--- config.mk ---
export PLATFORM = asap7
export DESIGN_NAME = rpc_delay_cal_ctrl
export DESIGN_NICKNAME = d
export VERILOG_FILES = /design/src/rtl/rpc_delay_cal_ctrl.sv
export SDC_FILE = /design/constraint.sdc
export NUM_CORES = 1
export LEC_CHECK = 0
export ABC_CLOCK_PERIOD_IN_PS = 440
export BUFFER_PORTS_ARGS = -buffer_cell BUFx3_ASAP7_75t_R
export CAP_MARGIN = 10
export CELL_PAD_IN_SITES_DETAIL_PLACEMENT = 0
export CELL_PAD_IN_SITES_GLOBAL_PLACEMENT = 1
export CORE_MARGIN = 3
export CORE_UTILIZATION = 35
export CORNER = TC
export CTS_CLUSTER_SIZE = 8
export DETAILED_ROUTE_END_ITERATION = 12
export GPL_TIMING_DRIVEN = 0
export HOLD_SLACK_MARGIN = 10.0
export PLACE_DENSITY_LB_ADDON = 0.1
export SKIP_LAST_GASP = 1
export SYNTH_ARGS = -nofsm -noshare
export SYNTH_HDL_FRONTEND = slang
export SYNTH_SLANG_ARGS = --single-unit
--- constraint.sdc ---
# times in ps, capacitances in fF
create_clock -name clk_i -period 440 [get_ports clk_i]
set_input_delay 66 -clock clk_i [delete_from_list [all_inputs] [get_ports clk_i]]
set_output_delay 66 -clock clk_i [all_outputs]
set_load 2 [all_outputs]
--- src/rtl/rpc_delay_cal_ctrl.sv ---
// rtl/rpc_delay_cal_ctrl.sv - read-data delay-line calibration sweep controller
//
// Purpose: sweeps all 32 delay taps, samples each tap through a req/ack
// handshake, tracks the longest run of passing taps and finally parks the
// delay line in the centre of that window (or restores the pre-run tap when
// nothing passed). Every tap change is wrapped in a one-cycle enable gate and
// followed by a settle interval.
//
// Optional feature macro: RPC_DLY_CAL_OVERRIDE_EN adds a direct tap override.
//
// Ports:
//   clk_i, rst_ni                  clock, synchronous active-low reset
//   cal_start_i                    calibration request (honoured in IDLE)
//   cal_busy_o / cal_done_o        busy level / one-cycle completion pulse
//   cal_fail_o                     sticky: last run found no passing tap
//   sample_req_o                   request a sample at the current tap
//   sample_ack_i / sample_pass_i   sample result strobe and verdict
//   delay_o / delay_en_o           tap value and enable to the delay line
//   win_lo_o / win_len_o           selected pass window start and length
//   ovr_en_i / ovr_tap_i           (macro only) direct tap load from IDLE
module rpc_delay_cal_ctrl #(
   parameter int unsigned SettleCycles  = 16,
   parameter int unsigned SamplesPerTap = 4,
   parameter logic [4:0]  ResetTap      = 5'd15
) (
   input  logic       clk_i,
   input  logic       rst_ni,
   input  logic       cal_start_i,
   output logic       cal_busy_o,
   output logic       cal_done_o,
   output logic       cal_fail_o,
   output logic       sample_req_o,
   input  logic       sample_ack_i,
   input  logic       sample_pass_i,
   output logic [4:0] delay_o,
   output logic       delay_en_o,
   output logic [4:0] win_lo_o,
   output logic [5:0] win_len_o
`ifdef RPC_DLY_CAL_OVERRIDE_EN
   ,
   input  logic       ovr_en_i,
   input  logic [4:0] ovr_tap_i
`endif
);

   typedef enum logic [2:0] {
      ST_IDLE, ST_GATE, ST_SETTLE, ST_SAMPLE, ST_NEXT, ST_APPLY, ST_DONE
   } state_t;

   // What the current GATE/SETTLE pass is for decides where SETTLE exits.
   typedef enum logic [1:0] {M_SWEEP, M_FINAL, M_OVR} mode_t;

   localparam logic [7:0] SettleLast  = 8'(SettleCycles - 1);
   localparam logic [3:0] SamplesLast = 4'(SamplesPerTap - 1);

   state_t     r_state, w_state_next;
   mode_t      r_mode, w_mode_next;
   logic [4:0] r_tap, r_delay, r_pre_tap, w_gate_tap;
   logic       r_delay_en, r_busy, r_done, r_req, r_fail;
   logic [7:0] r_cnt;
   logic [3:0] r_pass_cnt;
   logic       r_tap_pass;
   logic [4:0] r_run_lo, r_best_lo;
   logic [5:0] r_run_len, r_best_len;
   logic       w_start, w_set_fail;
   logic       w_ovr_en;
   logic [4:0] w_ovr_tap;

`ifdef RPC_DLY_CAL_OVERRIDE_EN
   assign w_ovr_en  = ovr_en_i;
   assign w_ovr_tap = ovr_tap_i;
`else
   assign w_ovr_en  = 1'b0;
   assign w_ovr_tap = 5'd0;
`endif

   // Run bookkeeping: the candidate is the run as it stands after this tap.
   logic [5:0] w_ext_len, w_cand_len;
   logic [4:0] w_ext_lo, w_cand_lo, w_half;
   logic       w_close;
   assign w_ext_len  = r_run_len + 6'd1;
   assign w_ext_lo   = (r_run_len == 6'd0) ? r_tap : r_run_lo;
   assign w_cand_len = r_tap_pass ? w_ext_len : r_run_len;
   assign w_cand_lo  = r_tap_pass ? w_ext_lo : r_run_lo;
   assign w_close    = !r_tap_pass || (r_tap == 5'd31);
   assign w_half     = 5'((r_best_len - 6'd1) >> 1);

   always_ff @(posedge clk_i) begin
      if (!rst_ni) r_state <= ST_IDLE;
      else         r_state <= w_state_next;
   end

   always_comb begin
      w_state_next = r_state;
      w_mode_next  = r_mode;
      w_gate_tap   = r_tap;
      w_start      = 1'b0;
      w_set_fail   = 1'b0;
      case (r_state)
         ST_IDLE: begin
            if (w_ovr_en) begin
               w_state_next = ST_GATE;
               w_mode_next  = M_OVR;
               w_gate_tap   = w_ovr_tap;
            end else if (cal_start_i) begin
               w_state_next = ST_GATE;
               w_mode_next  = M_SWEEP;
               w_gate_tap   = 5'd0;
               w_start      = 1'b1;
            end
         end
         ST_GATE: w_state_next = ST_SETTLE;
         ST_SETTLE: begin
            if (r_cnt == SettleLast) begin
               case (r_mode)
                  M_SWEEP: w_state_next = ST_SAMPLE;
                  M_FINAL: w_state_next = ST_DONE;
                  default: w_state_next = ST_IDLE;
               endcase
            end
         end
         ST_SAMPLE: begin
            if (sample_ack_i && (!sample_pass_i || r_pass_cnt == SamplesLast))
               w_state_next = ST_NEXT;
         end
         ST_NEXT: begin
            if (r_tap != 5'd31) begin
               w_state_next = ST_GATE;
               w_gate_tap   = r_tap + 5'd1;
            end else begin
               w_state_next = ST_APPLY;
            end
         end
         ST_APPLY: begin
            w_state_next = ST_GATE;
            w_mode_next  = M_FINAL;
            if (r_best_len != 6'd0) begin
               w_gate_tap = r_best_lo + w_half;
            end else begin
               w_gate_tap = r_pre_tap;
               w_set_fail = 1'b1;
            end
         end
         ST_DONE: w_state_next = ST_IDLE;
         default: w_state_next = ST_IDLE;
      endcase
   end

   always_ff @(posedge clk_i) begin
      if (!rst_ni) begin
         r_mode     <= M_SWEEP;
         r_tap      <= ResetTap;
         r_delay    <= ResetTap;
         r_pre_tap  <= ResetTap;
         r_delay_en <= 1'b1;
         r_busy     <= 1'b0;
         r_done     <= 1'b0;
         r_req      <= 1'b0;
         r_fail     <= 1'b0;
         r_cnt      <= 8'd0;
         r_pass_cnt <= 4'd0;
         r_tap_pass <= 1'b0;
         r_run_lo   <= 5'd0;
         r_run_len  <= 6'd0;
         r_best_lo  <= 5'd0;
         r_best_len <= 6'd0;
      end else begin
         r_mode <= w_mode_next;
         // Outputs are registered from the next state so they never glitch.
         r_delay_en <= (w_state_next != ST_GATE);
         r_busy     <= (w_state_next != ST_IDLE);
         r_done     <= (w_state_next == ST_DONE);
         r_req      <= (w_state_next == ST_SAMPLE);
         // The tap only moves on the edge that enters GATE, i.e. while the
         // delay line enable is being held low.
         if (w_state_next == ST_GATE) begin
            r_tap   <= w_gate_tap;
            r_delay <= w_gate_tap;
         end
         if (w_start) begin
            r_pre_tap  <= r_delay;
            r_fail     <= 1'b0;
            r_run_lo   <= 5'd0;
            r_run_len  <= 6'd0;
            r_best_lo  <= 5'd0;
            r_best_len <= 6'd0;
         end
         if (w_set_fail) r_fail <= 1'b1;
         if (r_state == ST_SETTLE) r_cnt <= r_cnt + 8'd1;
         else                      r_cnt <= 8'd0;
         if (r_state == ST_SAMPLE) begin
            if (sample_ack_i) begin
               r_pass_cnt <= sample_pass_i ? r_pass_cnt + 4'd1 : 4'd0;
               r_tap_pass <= sample_pass_i;
            end
         end else begin
            r_pass_cnt <= 4'd0;
         end
         if (r_state == ST_NEXT) begin
            if (r_tap_pass) begin
               r_run_lo  <= w_ext_lo;
               r_run_len <= w_ext_len;
            end else begin
               r_run_len <= 6'd0;
            end
            // Strictly longer only, so an equal later window loses the tie.
            if (w_close && (w_cand_len > r_best_len)) begin
               r_best_lo  <= w_cand_lo;
               r_best_len <= w_cand_len;
            end
         end
      end
   end

   assign cal_busy_o   = r_busy;
   assign cal_done_o   = r_done;
   assign cal_fail_o   = r_fail;
   assign sample_req_o = r_req;
   assign delay_o      = r_delay;
   assign delay_en_o   = r_delay_en;
   assign win_lo_o     = r_best_lo;
   assign win_len_o    = r_best_len;

endmodule

--- asap7_excerpts/config.mk ---
# Excerpt of asap7/config.mk
# The design's config.mk overrides what is set with ?=.
export DONT_USE_CELLS          = *x1p*_ASAP7* *xp*_ASAP7*
export DONT_USE_CELLS          += SDF* ICG*
export MIN_ROUTING_LAYER       ?= M2
export MIN_CLK_ROUTING_LAYER   ?= M4
export MAX_ROUTING_LAYER       ?= M7
--- asap7_excerpts/tech.lef ---
# Excerpt of asap7/lef/asap7_tech_1x_201209.lef
LAYER M2
  TYPE ROUTING ;
  DIRECTION HORIZONTAL ;
  WIDTH 0.018 ;
  PITCH 0.045 0.036 ;
END M2
LAYER M3
  TYPE ROUTING ;
  DIRECTION VERTICAL ;
  PITCH 0.036 ;
  WIDTH 0.018 ;
END M3
LAYER M4
  TYPE ROUTING ;
  DIRECTION HORIZONTAL ;
  PITCH 0.048 ;
  WIDTH 0.024 ;
END M4
LAYER M5
  TYPE ROUTING ;
  DIRECTION VERTICAL ;
  PITCH 0.048 ;
  WIDTH 0.024 ;
END M5
LAYER M6
  TYPE ROUTING ;
  DIRECTION HORIZONTAL ;
  PITCH 0.064 ;
  WIDTH 0.032 ;
END M6
LAYER M7
  TYPE ROUTING ;
  DIRECTION VERTICAL ;
  PITCH 0.064 ;
  WIDTH 0.032 ;
  TYPE ROUTING ;
  DIRECTION VERTICAL ;
END M7
# Excerpt of asap7/lef/asap7sc7p5t_28_R_1x_220121a.lef
SITE asap7sc7p5t
  CLASS CORE ;
  SIZE 0.054 BY 0.270 ;
END asap7sc7p5t
--- asap7_excerpts/setRC.tcl ---
# Excerpt of asap7/setRC.tcl
# Resistance in kohm and capacitance in fF, per um of wire. Final timing uses extracted values instead.
set_layer_rc -layer M2 -resistance 4.62311E-02 -capacitance 1.84542E-01
set_layer_rc -layer M3 -resistance 3.63251E-02 -capacitance 1.53955E-01
set_layer_rc -layer M4 -resistance 2.03083E-02 -capacitance 1.89434E-01
set_layer_rc -layer M5 -resistance 1.93005E-02 -capacitance 1.71593E-01
set_layer_rc -layer M6 -resistance 1.18619E-02 -capacitance 1.76146E-01
set_layer_rc -layer M7 -resistance 1.25311E-02 -capacitance 1.47030E-01
set_wire_rc -signal -resistance 3.23151E-02 -capacitance 1.73323E-01
set_wire_rc -clock -resistance 5.13971E-02 -capacitance 1.44549E-01
--- asap7_excerpts/cells.lib ---
/* Parts of the Liberty data used for synthesis and timing (excerpt, values as in the source). It
   holds, for a selection of cell families, the type with the most total area after synthesis of run
   1. It also covers part of the worst setup path after synthesis of run 1. Delay tables are given
   for some arcs of that path. Where several tables fit an arc's edges, the slowest sets its delay;
   tables that set no delay on this path are left out. All files have the units and conditions of
   the first. Everything else is left out. */
/* asap7/lib/NLDM/asap7sc7p5t_SEQ_RVT_TT_nldm_220123.lib */
library (asap7sc7p5t_SEQ_RVT_TT_nldm_220123) {
  delay_model : table_lookup;
  capacitive_load_unit (1,ff);
  leakage_power_unit : "1pW";
  time_unit : "1ps";
  voltage_unit : "1V";
  nom_temperature : 25;
  nom_voltage : 0.7;
  operating_conditions (PVT_0P7V_25C) {
    process : 1;
    temperature : 25;
    voltage : 0.7;
  }
  cell (DFFHQNx1_ASAP7_75t_R) {
    area : 0.2916;
    leakage_power () {
      value : 229.737;
    }
    pin (QN) {
      direction : output;
      function : "IQN";
    }
    pin (CLK) {
      direction : input;
      capacitance : 0.474736;
    }
    pin (D) {
      direction : input;
      capacitance : 0.558822;
    }
    ff (IQN,IQNN) {
      clocked_on : "CLK";
      next_state : "!D";
    }
  }
}
/* asap7/lib/NLDM/asap7sc7p5t_SIMPLE_RVT_TT_nldm_211120.lib.gz */
library (asap7sc7p5t_SIMPLE_RVT_TT_nldm_211120) {
  lu_table_template (delay_template_7x7_x1) {
    variable_1 : input_net_transition;
    variable_2 : total_output_net_capacitance;
  }
  cell (AND3x1_ASAP7_75t_R) {
    area : 0.08748;
    leakage_power () {
      value : 100.76;
    }
    pin (Y) {
      direction : output;
      function : "(A * B * C)";
    }
    pin (A) {
      direction : input;
      capacitance : 0.589755;
    }
    pin (B) {
      direction : input;
      capacitance : 0.553015;
    }
    pin (C) {
      direction : input;
      capacitance : 0.55229;
    }
  }
  cell (NAND2x1_ASAP7_75t_R) {
    area : 0.08748;
    leakage_power () {
      value : 91.2355;
    }
    pin (Y) {
      direction : output;
      function : "(!A) + (!B)";
    }
    pin (A) {
      direction : input;
      capacitance : 0.990183;
    }
    pin (B) {
      direction : input;
      capacitance : 0.990331;
    }
  }
  cell (NOR2x1_ASAP7_75t_R) {
    area : 0.08748;
    pin (Y) {
      direction : output;
      function : "(!A * !B)";
      timing () {
        related_pin : "B";
        timing_sense : negative_unate;
        timing_type : combinational;
        cell_fall (delay_template_7x7_x1) {
          index_1 ("5, 10, 20, 40, 80, 160, 320");
          index_2 ("0.72, 1.44, 2.88, 5.76, 11.52, 23.04, 46.08");
          values ( \
            "7.43746, 9.9339, 14.7059, 24.0768, 42.7838, 80.1094, 154.764", \
            "9.06089, 11.5417, 16.4448, 25.7787, 44.5342, 81.8424, 156.466", \
            "11.6821, 14.8341, 19.867, 29.299, 48.0189, 85.2409, 159.968", \
            "15.2783, 19.5744, 26.2043, 36.3938, 55.0684, 92.5107, 166.811", \
            "20.1884, 25.9605, 35.1044, 48.7026, 69.7167, 107.044, 181.205", \
            "26.9752, 34.8514, 47.2917, 66.0905, 94.0984, 135.964, 210.14", \
            "36.3657, 47.0843, 63.6853, 89.4632, 127.108, 184.665, 268.804" \
          );
        }
      }
    }
    pin (A) {
      direction : input;
      capacitance : 1.00136;
    }
    pin (B) {
      direction : input;
      capacitance : 1.01718;
    }
  }
  cell (OR3x1_ASAP7_75t_R) {
    area : 0.08748;
    leakage_power () {
      value : 98.7865;
    }
    pin (Y) {
      direction : output;
      function : "(A) + (B) + (C)";
    }
    pin (A) {
      direction : input;
      capacitance : 0.591509;
    }
    pin (B) {
      direction : input;
      capacitance : 0.553062;
    }
    pin (C) {
      direction : input;
      capacitance : 0.553348;
    }
  }
  cell (XNOR2x2_ASAP7_75t_R) {
    area : 0.16038;
    pin (Y) {
      direction : output;
      function : "(A * B) + (!A * !B)";
      timing () {
        related_pin : "B";
        timing_sense : negative_unate;
        timing_type : combinational;
        when : "!A";
        cell_rise (delay_template_7x7_x1) {
          index_1 ("5, 10, 20, 40, 80, 160, 320");
          index_2 ("1.44, 2.88, 5.76, 11.52, 23.04, 46.08, 92.16");
          values ( \
            "28.2009, 31.5034, 37.5101, 49.0756, 71.9245, 117.524, 208.631", \
            "29.7374, 33.0178, 39.0257, 50.5758, 73.4686, 119.048, 210.176", \
            "32.7222, 36.0274, 42.0367, 53.5888, 76.4557, 122.054, 213.177", \
            "37.669, 40.9712, 46.978, 58.5278, 81.3783, 126.973, 218.096", \
            "44.5061, 47.8157, 53.7842, 65.2982, 88.2336, 133.836, 224.96", \
            "53.7529, 57.0743, 63.1054, 74.6642, 97.5038, 143.118, 234.351", \
            "66.361, 69.7337, 75.8047, 87.4162, 110.3, 156.066, 247.003" \
          );
        }
      }
    }
    pin (A) {
      direction : input;
      capacitance : 0.972655;
    }
    pin (B) {
      direction : input;
      capacitance : 0.940348;
    }
  }
}
; The excerpt's cells in the synthesized netlist of run 1
[synth_cell_usage]
columns = cell, count, area_um2
row1 = DFFHQNx1, 54, 15.746
row2 = AND3x1, 31, 2.712
row3 = NAND2x1, 25, 2.187
row4 = OR3x1, 25, 2.187
row5 = XNOR2x2, 10, 1.604
row6 = NOR2x1, 14, 1.225
row7 = types not in the excerpt (28), 217, 20.689
row8 = total, 376, 46.350

; Cell delays on the worst setup path before layout of run 1
; Ideal clock, no wire load.
[synth_launch]
kind = reg2reg
launch_clock_arrival_ps = 0.0
[synth_arcs]
columns = cell, pins, edge_in_out, input_transition_ps, fanout, load_cap_fF, arc_delay_ps
row1 = DFFHQNx1, CLK to QN, rise to fall, 0.0, 6, 4.06, 62.3
row2 = AND2x2, A to Y, fall to fall, 42.4, 1, 0.84, 31.3
row3 = XNOR2x2, B to Y, fall to rise, 9.1, 1, 2.00, 30.7
row4 = FAx1, B to CON, rise to fall, 15.2, 1, 1.49, 23.5
row5 = FAx1, CI to CON, fall to rise, 34.8, 1, 2.00, 38.3
row6 = FAx1, B to CON, rise to fall, 57.2, 1, 0.96, 31.4
row7 = XOR2x2, B to Y, fall to rise, 34.8, 2, 1.54, 42.4
row8 = NOR2x1, B to Y, rise to fall, 13.6, 2, 1.65, 13.5
row9 = OR3x1, C to Y, fall to fall, 24.8, 1, 0.55, 31.2
row10 = AO21x1, A1 to Y, fall to fall, 11.2, 2, 1.11, 23.2
row11 = AO21x1, A2 to Y, fall to fall, 13.0, 1, 0.91, 22.0
row12 = AOI211x1, A2 to Y, fall to rise, 11.1, 1, 0.56, 13.7
[synth_capture]
arrival_ps = 363.6
required_time_ps = 418.9
path_slack_ps = 55.4

==> metrics.md, run 1 <==
| Metric | Value |
|---|---|
| Share of cells above drive strength 1 | 0.350 |
| Setup TNS | 0 ps |
| Max Cap Violations | 0 |
| Worst path cell trace | AND2x2 > XNOR2x2 > FAx1 > FAx1 > FAx1 > XOR2x2 > NOR2x1 > OR3x1 > AO21x1 > AO21x1 > AOI211x1 |
| Slew Limit Fails | 0 |
| Setup Buffers After CTS | 0 |
| Die H | 17.5 µm |
| TritonRoute pass-1 iters | 4 |
| Routed length on M2 | 432 µm |
| I/O Pins | 26 |
| Drt wl/cell | 2.01 µm |
| First-pass GRT wire length | 1540 µm |
| Nets | roughly 420 |
| DIE WIDTH | 17.5 µm |
| Clock transition at path regs | 31 ps |
| Crit Path Max Fanout | 6 |
| Number of diodes | 0 |
| Final instance area | 51.7 µm² |
| CTS tree | done |
| Worst-Margin Slew | 65.8 ps |
| Synthesized net count | 384 |
| Run status | finished clean |
| Final period utilization | 0.936 |
| Max VDD drop | between 1500 and 2000 µV |
| Iter 0 DRT Violations | 54 |
| Cts repair resizes | 0 |
| H-tree levels | 2 |
| Post-CTS Hold Fix Bufs | 0 |
| RSZ-0062 raised after global routing | no |
| Longest Clk Path Bufs | 2 |
| M3 Wirelength | 464 µm |
| Vias per inst | around 6.5 |
| Arr. time, crit path | 457 ps |
| Reg-to-Reg Start | win_len_o[0]$_SDFF_PN0_ |
| Most used cell, CP | FAx1 |
| Final setup fails | 0 |
| Data required time at the worst endpoint | just under 500 ps |
| DP Wirelength | between 700 and 800 µm |
| R2r setup slk | 28 ps |
| Endpoints failing hold | 0 |
| Fmax | 2430 MHz |
| Placed cell area | between 50 and 60 µm² |
| Synthesized flop and latch total | 54 |
| Synthesized area per cell | 0.123 µm² |
| Hold_sp | rst_ni |
| Final setup margin | 28.1 ps |
| DRC Markers | 0 |
| Worst hold path type | input port to flip-flop |
| Gpl congestion | 0.534 |
| Clock root cell | BUFx4 |
| Worst skew pair latency | approximately 62 ps |
| Total Wirelength | 987 µm |
| Slew headroom | 0.794 |
| Pwr/cell area | 5060 mW/mm² |
| M4 WL post-DR | 73 µm |
| Crit-path slowest cell | DFFHQNx1 |
| Largest net degree at the start of global routing | 18 |
| Tmin final | 412 ps |
| Die area | between 300 and 400 µm² |
| Syn Std Cell Area | between 40 and 50 µm² |
| Syn-to-layout area delta | 11.5% |
| Worst setup EP type | flip-flop |
| Total number of vias | 3175 |
| Hold Path Sink | sample_req_o$_SDFF_PN0_ |
| R2R cell count | 11 |
| Sequential area share after synthesis | 0.340 |
| GR Overflow Total | 0 |
| Reg-to-reg endpoint | delay_o[4]$_SDFFE_PN0P_ |
| Initial core utilization | 0.366 |
| YS warnings | 1 |
| Number of global-route vias before repair | 2973 |
| WS Path Type | flip-flop to flip-flop |
| Final ANT Viol Nets | 0 |
| Clock skew | roughly 6 ps |
| Total CTS buffers | 5 |
| Global-route usage over all layers | 0.0391 |
| Core area | 127 µm² |
| Worst Hold Depth | 2 |
| Floorplan row count | 41 |
| Yosys cell types | 34 |
| Clock sinks | 54 |
| Crit-path max cell delay | approximately 77 ps |
| Port bufs | 25 |
| Leak | between 50 and 60 nW |
| Syn Inst Count | 376 |
| Crit path launch type | flip-flop |
| Dpl ws | 33.1 ps |
-- kinds of logic after synthesis --
family,share of synthesized area
adders and majority gates,0.0160
DFF,0.340
AOI/OAI and AO/OA,0.204
xor gates and xnor gates,0.0664
buffers and inverters,0.0852
and+or+nand+nor,0.288
-- metrics by stage --
stage / cells / hold slack [ps] / total power [mW] / util
after floorplan: 376 / 63.1 / 0.185 / -
after global placement: 483 / 65.5 / 0.194 / 0.402
after detailed placement: 483 / 65.6 / 0.195 / 0.402
after CTS: 491 / 24.1 / 0.264 / 0.408
after global routing: 491 / 23.5 / 0.270 / 0.408
final: 491 / 26.1 / 0.262 / 0.408
-- routing by layer --
layer | up-vias | track usage | part of all wire
M4 | 16 | 0.0157 | 0.074
M1 | 1329 | - | -
M2 | 1740 | 0.0919 | 0.44
M5 | 0 | 0.00709 | 0.016
M7 | - | 0 | 0
M6 | 0 | 0 | 0
M3 | 90 | 0.0750 | 0.47
-- synth_stat cells --
| cell type | count | area [µm²] |
|---|---|---|
| DFFHQNx1 | 54 | 15.7 |
| OR2x2 | 7 | 0.612 |
| XNOR2x2 | 10 | 1.60 |
| MAJx2 | 1 | 0.131 |
| AOI21x1 | 4 | 0.467 |
| BUFx6f | 5 | 0.729 |
| NAND2x1 | 25 | 2.19 |
| INVx2 | 1 | 0.0583 |
| INVx1 | 43 | 1.88 |
| AO21x1 | 21 | 1.84 |
| AOI211x1 | 2 | 0.350 |
| AND3x1 | 31 | 2.71 |
| AO22x1 | 2 | 0.262 |
| OA21x2 | 19 | 1.94 |
| NAND3x1 | 2 | 0.321 |
| OA33x2 | 2 | 0.292 |
| OR3x1 | 25 | 2.19 |
| OAI22x1 | 8 | 1.17 |
| XOR2x2 | 7 | 1.12 |
| AO221x2 | 1 | 0.160 |
| BUFx2 | 16 | 1.17 |
| AND2x2 | 28 | 2.45 |
| AO32x1 | 2 | 0.233 |
| NOR2x1 | 14 | 1.22 |
| AND5x1 | 1 | 0.117 |
| OR4x1 | 11 | 1.12 |
| AO21x2 | 3 | 0.306 |
| XNOR2x1 | 2 | 0.350 |
| BUFx4f | 1 | 0.117 |
| FAx1 | 3 | 0.612 |
| OR5x1 | 2 | 0.233 |
| OA211x2 | 9 | 1.05 |
| OAI21x1 | 12 | 1.40 |
| AND4x1 | 2 | 0.204 |
-- state kept, by name, indices dropped and copies added (netlist names), 3 cells and up --
| name | flops |
|---|---|
| r_pass_cnt | 4 |
| r_run_len | 6 |
| win_len_o | 6 |
| r_cnt | 8 |
| r_pre_tap | 5 |
| r_run_lo | 5 |
| delay_o | 5 |
| r_state | 3 |
| win_lo_o | 5 |
-- worst max-delay path: cells and delay by family, from the launching register on --
kind | cells | cell delay (ps)
xor+xnor | 2 | 75
flops | 1 | 77
compound gates | 3 | 67
simple gates | 3 | 81
fa+ha+maj | 3 | 96
-- area by class of cell --
class	instances	area, µm²
clock buffers	5	0.510
repair buffers	25	2.19
flip-flops and latches	54	15.7
well taps	82	2.39
fillers	676	75.0
multi-input cells	256	26.7
inverters	44	1.94
plain buffers	22	2.01
clock inverters	3	0.248
-- placed cells by master, fill, tap and decap left out, drive strengths merged --
cell type,n
MAJ,1
OR3,25
OA33,2
AND2,28
OR4,11
INV,47
XNOR2,12
NAND3,2
OA21,19
OA211,9
OAI22,8
BUF,52
OR5,2
AND4,2
AND3,31
NAND2,25
AO32,2
OR2,7
NOR2,14
FA,3
OAI21,12
AO22,2
AOI211,2
AND5,1
DFFHQN,54
AO21,24
AO221,1
AOI21,4
XOR2,7
-- worst max path at each step --
stage | startpoint | end | slack [ps]
finish | win_len_o[0]$_SDFF_PN0_ | delay_o[4]$_SDFFE_PN0P_ | 28
global route | win_len_o[0]$_SDFF_PN0_ | delay_o[4]$_SDFFE_PN0P_ | 13
CTS | win_len_o[0]$_SDFF_PN0_ | delay_o[4]$_SDFFE_PN0P_ | 28
detailed placement | win_len_o[0]$_SDFF_PN0_ | delay_o[4]$_SDFFE_PN0P_ | 33
global placement | win_len_o[0]$_SDFF_PN0_ | delay_o[4]$_SDFFE_PN0P_ | 36
floorplan | win_len_o[0]$_SDFF_PN0_ | delay_o[4]$_SDFFE_PN0P_ | 55
-- power by group --
| part | internal [mW] | switching (mW) |
|---|---|---|
| sequential | 0.149 | 0.00304 |
| clock | 0.0242 | 0.0498 |
| combinational | 0.0151 | 0.0204 |
No activity file was read; power rests on OpenSTA's default activity.
==> inputs of run 2 (changes only) <==
--- a/config.mk
+++ b/config.mk
@@ -5,7 +5,7 @@
 export SDC_FILE = /design/constraint.sdc
 export NUM_CORES = 1
 export LEC_CHECK = 0
-export ABC_CLOCK_PERIOD_IN_PS = 440
+export ABC_CLOCK_PERIOD_IN_PS = 340
 export BUFFER_PORTS_ARGS = -buffer_cell BUFx3_ASAP7_75t_R
 export CAP_MARGIN = 10
 export CELL_PAD_IN_SITES_DETAIL_PLACEMENT = 0
==> constraint.sdc (replaced) <==
# times in ps, capacitances in fF
create_clock -name clk_i -period 340 [get_ports clk_i]
set_input_delay 51 -clock clk_i [delete_from_list [all_inputs] [get_ports clk_i]]
set_output_delay 51 -clock clk_i [all_outputs]
set_load 2 [all_outputs]
==> run 2 against run 1 <==
The flow now finishes with violations (setup timing). Core utilization rose by 1.2 points. Hold slack got worse by 4.2 ps. Die area unchanged. Final cell count up 3.5%. Maximum frequency increased by 5.9%. Critical endpoint unchanged. Clock power grew 31%.
==> metrics.md, run 2 (synthesis gave the netlist of run 1 again) <==
| Metric | Value |
|---|---|
| CTS tree | done |
| Worst setup EP type | flip-flop |
| Total Wirelength | 1010 µm (+2.0%) |
| DRC Markers | 0 (unchanged) |
| Number of global-route vias before repair | 3056 (+2.8%) |
| Crit-path max cell delay | 71 ps (-5 ps) |
| M4 WL post-DR | 77 µm (+5.5%) |
| Worst hold path type | input port to flip-flop |
| Clock sinks | 54 (unchanged) |
| Worst path cell trace | AND2x2 > XNOR2x2 > FAx1 > FAx1 > FAx1 > XOR2x2 > NOR2x1 > OR3x1 > AO21x1 > AO21x1 > AOI211x1 |
| Tmin final | 389 ps (-23.1 ps) |
| Placed cell area | 50.9 µm² (unchanged) |
| Pwr/cell area | 6400 mW/mm² (+26%) |
| Crit path launch type | flip-flop |
| Total number of vias | 3255 (+2.5%) |
| Largest Register | r_cnt |
| Floorplan row count | 41 (unchanged) |
| Core area | 127 µm² (unchanged) |
| Iter 0 DRT Violations | 82 (+52%) |
| Drt wl/cell | 1.98 µm (-1.4%) |
| GR Overflow Total | 0 (unchanged) |
| Crit-path slowest cell | DFFHQNx1 |
| Crit Path Max Fanout | 5 (-1) |
| Port bufs | 25 (unchanged) |
| Delay-heaviest family, CP | adder cells |
| Post-route insts no fill | 508 (+3.5%) |
| Clock root cell | BUFx4 |
| Clock skew | 4.37 ps (-1.57 ps) |
| Number of diodes | 0 (unchanged) |
| Arr. time, crit path | 435 ps (-22 ps) |
| Fmax | 2570 MHz (+5.9%) |
| Leak | 57.1 nW (+6.3%) |
| Nets | 433 (+4.1%) |
| Routed length on M2 | 442 µm (+2.3%) |
| Max Cap Violations | 0 (unchanged) |
| Final setup fails | 13 (+13) |
| RSZ-0062 raised after global routing | yes |
| Worst skew pair latency | 62 ps (about the same) |
| Initial core utilization | 0.366 (unchanged) |
| M3 Wirelength | 475 µm (+2.4%) |
| Most used cell, CP | FAx1 |
| Run status | complete, but fails checks |
| Commonest non-fill, non-tap cell in the layout | DFFHQNx1 |
| Clock transition at path regs | 32 ps (about the same) |
| H-tree levels | 2 (unchanged) |
| DIE WIDTH | 17.5 µm (unchanged) |
| Die area | 306 µm² (unchanged) |
| Global-route usage over all layers | 0.0403 (+0.00120) |
| First-pass GRT wire length | 1570 µm (+1.6%) |
| DP Wirelength | 763 µm (-0.10%) |
| Violated checks | setup timing |
| WS Path Type | flip-flop to flip-flop |
| Gpl congestion | 0.532 (-0.36%) |
| Power Total | 340 µW (+30%) |
| Longest Clk Path Bufs | 2 (unchanged) |
| Flip-flop count of the largest register after layout | 8 (unchanged) |
| Syn-to-layout area delta | 14.7% |
| I/O Pins | 26 (unchanged) |
| Slew Limit Fails | 0 (unchanged) |
| Max VDD drop | 2230 µV (+21%) |
| Final ANT Viol Nets | 0 (unchanged) |
| WP buf/inv | 0 (unchanged) |
| Final setup margin | -48.8 ps (-76.9 ps) |
| Slew headroom | 0.797 (+0.00298) |
| Total CTS buffers | 5 (unchanged) |
| TritonRoute pass-1 iters | 4 (unchanged) |
| Endpoints failing hold | 0 (unchanged) |
| Dpl ws | -64.0 ps (-97.1 ps) |
| Die H | 17.5 µm (unchanged) |
| DP Cell Count | 483 (unchanged) |
| Data required time at the worst endpoint | 387 ps (-99 ps) |
| Largest net degree at the start of global routing | 18 (unchanged) |
| Final instance area | 53.1 µm² (+2.8%) |
| Vias per inst | 6.41 (-0.91%) |
| Commonest non-fill, non-tap cells in the layout | DFFHQNx1 (54), INVx1 (43), BUFx3 (43) |
| Worst-Margin Slew | 64.9 ps (-0.954 ps) |
| Layout fillers | 690 (+2.1%) |
| Final period utilization | 1.14 (+0.207) |
| Share of cells above drive strength 1 | 0.376 (+0.0260) |
==> run 2: per-layer routing <==
layer | vias up | share of wire | GRT usage
M1 | 1362 | - | -
M2 | 1777 | 0.44 | 0.0925
M3 | 102 | 0.47 | 0.0782
M4 | 14 | 0.076 | 0.0180
M5 | 0 | 0.012 | 0.00670
M6 | 0 | 0 | 0
M7 | - | 0 | 0
==> run 2: layout make-up <==
class | instances | area (µm²) | share of cell area
Tap cell | 82 | 2.39 | 0.0450
Clock inverter | 3 | 0.248 | 0.00466
Multi-Input combinational cell | 256 | 26.7 | 0.502
Inverter | 44 | 1.94 | 0.0365
Clock buffer | 5 | 0.510 | 0.00960
Timing Repair Buffer | 43 | 3.75 | 0.0705
Sequential cell | 54 | 15.7 | 0.296
Buffer | 21 | 1.91 | 0.0359
==> run 2: power breakdown <==
part	internal, mW	switching (mW)
Clock	0.0313	0.0656
Sequential	0.193	0.00394
Combinational	0.0198	0.0265
Total	0.244	0.0961
==> run 2: stage by stage <==
stage | utilization | TNS, ps | hold slack [ps]
finish | 0.419 | -221 | 21.9
global route | 0.419 | -379 | 17.7
CTS | 0.420 | -203 | 19.0
detailed placement | 0.402 | -264 | 65.4
global placement | 0.402 | -262 | 65.5
floorplan | - | -66.8 | 59.3
==> run 2: repair_timing <==
action                                 4_1_cts  5_1_grt
setup endpoints to repair                   13       13
hold buffers                                 1        0
setup buffers                               13        1
cloned                                       3        0
gates resized for setup                      5        0
pin swaps                                   15        8
endpoints found under the hold margin        1        0
==> run 2: final timing paths <==
path / startpoint / to / slack [ps] / depth (start not counted)
worst max-delay path: win_len_o[1]$_SDFF_PN0_ / delay_o[4]$_SDFFE_PN0P_ / -49 / 11
worst min-delay path: sample_pass_i / r_pass_cnt[3]$_SDFFE_PN0P_ / 22 / 2
worst max register to register: win_len_o[1]$_SDFF_PN0_ / delay_o[4]$_SDFFE_PN0P_ / -49 / 11
worst min register to register: win_lo_o[3]$_SDFF_PN0_ / win_lo_o[3]$_SDFF_PN0_ / 65 / 2
==> inputs of run 3 (changes only) <==
--- a/config.mk
+++ b/config.mk
@@ -18,6 +18,7 @@
 export GPL_TIMING_DRIVEN = 0
 export HOLD_SLACK_MARGIN = 10.0
 export PLACE_DENSITY_LB_ADDON = 0.1
+export SETUP_SLACK_MARGIN = 10.0
 export SKIP_LAST_GASP = 1
 export SYNTH_ARGS = -nofsm -noshare
 export SYNTH_HDL_FRONTEND = slang
==> run 3 against run 2 <==
The run still ends with setup timing unresolved. Global-route usage is 0.14 points higher. Wire length is 0.30% higher. Final cell count is 0.59% lower. Via count is 0.65% higher. Sequential share of layout area is 0.23 points lower. Register-to-register slack hardly changed. Sequential power hardly changed. Clock skew hardly changed. Power is 12% higher. Critical path type unchanged. Critical endpoint unchanged.
==> metrics.md, run 3 (synthesis gave the netlist of run 1 again) <==
| Metric | Value |
|---|---|
| Run status | complete, but fails checks |
| Violated checks | setup timing |
| Arr. time, crit path | 436 ps (about the same) |
| TritonRoute pass-1 iters | 4 (unchanged) |
| Worst setup EP type | flip-flop |
| Floorplan row count | 41 (unchanged) |
| Comb power frac | 0.123 (-0.013) |
| Tmin final | 389 ps (+0.526 ps) |
| Pwr/cell area | 7080 mW/mm² (+11%) |
| Total Wirelength | 1010 µm (+0.30%) |
| Iter 0 DRT Violations | 71 (-13%) |
| Worst-Margin Slew | 66.2 ps (+1.32 ps) |
| H-tree levels | 2 (unchanged) |
| Crit Path Max Fanout | 5 (unchanged) |
| GRT M3 Usage | 0.0780 (-0.000196) |
| Fmax | 2570 MHz (-0.13%) |
| I/O Pins | 26 (unchanged) |
| DRC Markers | 0 (unchanged) |
| Net Sw Frac | 0.246 (-0.0369) |
| Worst hold path type | input port to flip-flop |
| Reg-to-Reg Start | win_len_o[1]$_SDFF_PN0_ |
| Flip-flop count of the largest register after layout | 8 (unchanged) |
| Final setup fails | 13 (unchanged) |
| Hold_sp | sample_pass_i |
| Internal | 286 µW (+17%) |
| Multi-input logic area | 26.7 µm² (+0.22%) |
| Final core utilization | 0.423 (+0.00334) |
| Global-route usage over all layers | 0.0416 (+0.00135) |
| Core area | 127 µm² (unchanged) |
| Clock power share | 0.359 (+0.074) |
| First-pass GRT wire length | 1620 µm (+3.1%) |
| Nets | 430 (-0.69%) |
| Final setup margin | -49.3 ps (-0.526 ps) |
| CTS tree | done |
| Power Total | 379 µW (+12%) |
| Die H | 17.5 µm (unchanged) |
| Number of diodes | 0 (unchanged) |
| Clock sinks | 54 (unchanged) |
| Clock root cell | BUFx4 |
| Crit path launch | win_len_o[1]$_SDFF_PN0_ |
| Endpoints failing hold | 0 (unchanged) |
| Initial core utilization | 0.366 (unchanged) |
| Max VDD drop | 2030 µV (-9.2%) |
| Die area | 306 µm² (unchanged) |
| Layout fillers | 668 (-3.2%) |
| Crit path launch type | flip-flop |
| M4 Usage GRT | 0.0170 (-0.00102) |
| RSZ-0062 raised after global routing | yes |
| Leak | 57.8 nW (+1.3%) |
| DP Wirelength | 759 µm (-0.54%) |
| Final instance area | 53.6 µm² (+0.80%) |
| Placed cell area | 50.9 µm² (about the same) |
| Vias per inst | 6.49 (+1.2%) |
| Data required time at the worst endpoint | 387 ps (about the same) |
| Syn-to-layout area delta | 15.6% |
| Gpl congestion | 0.525 (-1.3%) |
| GRT Max-Usage Layer | M2 |
| Share of cells above drive strength 1 | 0.374 (-0.00206) |
| R2r setup slk | -49 ps (about the same) |
| Final period utilization | 1.14 (+0.00155) |
| GR Overflow Total | 0 (unchanged) |
| DIE WIDTH | 17.5 µm (unchanged) |
| Max Cap Violations | 0 (unchanged) |
| Longest Clk Path Bufs | 2 (unchanged) |
| Final ANT Viol Nets | 0 (unchanged) |
| Sw Pwr | 93.3 µW (-3.0%) |
| Seq. cell area | 15.7 µm² (unchanged) |
| Dpl ws | -61.9 ps (+2.05 ps) |
| M2 usage | 0.0971 (+0.00458) |
| Clock skew | 4.41 ps (+0.0451 ps) |
| WS Path Type | flip-flop to flip-flop |
| Drt wl/cell | 2.00 µm (+0.89%) |
| Commonest non-fill, non-tap cells in the layout | DFFHQNx1 (54), INVx1 (43), BUFx3 (38) |
| Number of global-route vias before repair | 3113 (+1.9%) |
| Largest net degree at the start of global routing | 17 (-1) |
| Worst skew pair latency | 61 ps (about the same) |
| Sequential share of power | 0.518 (-0.060) |
| Total CTS buffers | 5 (unchanged) |
| WHS | 21.6 ps (-0.311 ps) |
| Slew Limit Fails | 0 (unchanged) |
| Clock transition at path regs | 31 ps (about the same) |
| Largest Register | r_cnt |
| Commonest non-fill, non-tap cell in the layout | DFFHQNx1 |
| Port bufs | 25 (unchanged) |
| Total number of vias | 3276 (+0.65%) |
| Slew headroom | 0.793 (-0.00412) |
-- run 3: layout make-up --
type | count | area share
Multi-Input combinational cell | 256 | 0.499
Sequential cell | 54 | 0.294
Timing Repair Buffer | 39 | 0.0642
Tap cell | 82 | 0.0446
Buffer | 22 | 0.0386
Inverter | 44 | 0.0362
Clock buffer | 8 | 0.0237
-- run 3: timing repair --
item,4_1_cts,5_1_grt
endpoints found under the hold margin,1,0
hold buffers,1,0
pin swaps,5,3
setup endpoints to repair,15,15
setup buffers,10,0
gates cloned,2,1
gates resized for setup,5,1
-- run 3: per-stage QoR --
step | setup TNS, ps | cells
after global routing | -356 | 505
final | -206 | 505
after detailed placement | -228 | 483
after global placement | -232 | 483
after CTS | -177 | 504
after floorplan | -65.8 | 376
-- run 3: layer usage --
metal,vias to the layer above,wire [µm],share of wire
M4,17,81,0.080
M1,1357,-,-
M2,1786,442,0.44
M3,116,469,0.46
M7,-,0,0
M6,0,0,0
M5,0,17,0.017
-- run 3: final timing paths --
path / end / depth (start not counted)
max: delay_o[4]$_SDFFE_PN0P_ / 11
min: r_pass_cnt[3]$_SDFFE_PN0P_ / 2
max reg2reg: delay_o[4]$_SDFFE_PN0P_ / 11
min reg2reg: win_lo_o[1]$_SDFF_PN0_ / 2
-- run 3: critical path: stages (launching register included) --
cell      delay [ps]
DFFHQNx1          71
AND2x2            29
XNOR2x2           36
FAx1              28
FAx1              33
FAx1              31
XOR2x2            31
NOR2x1            14
OR3x1             33
AO21x1            27
AO21x1            25
AOI211x1          15
-- run 3: power by group through the flow --
| stage | combinational [mW] | sequential (mW) | clock (mW) |
|---|---|---|---|
| 2_1_floorplan | 0.0356 | 0.204 | 0 |
| 3_3_place_gp | 0.0466 | 0.205 | 0 |
| 3_5_place_dp | 0.0465 | 0.205 | 0 |
| 4_1_cts | 0.0470 | 0.197 | 0.140 |
| 5_1_grt | 0.0493 | 0.197 | 0.145 |
| 6_report | 0.0465 | 0.197 | 0.136 |
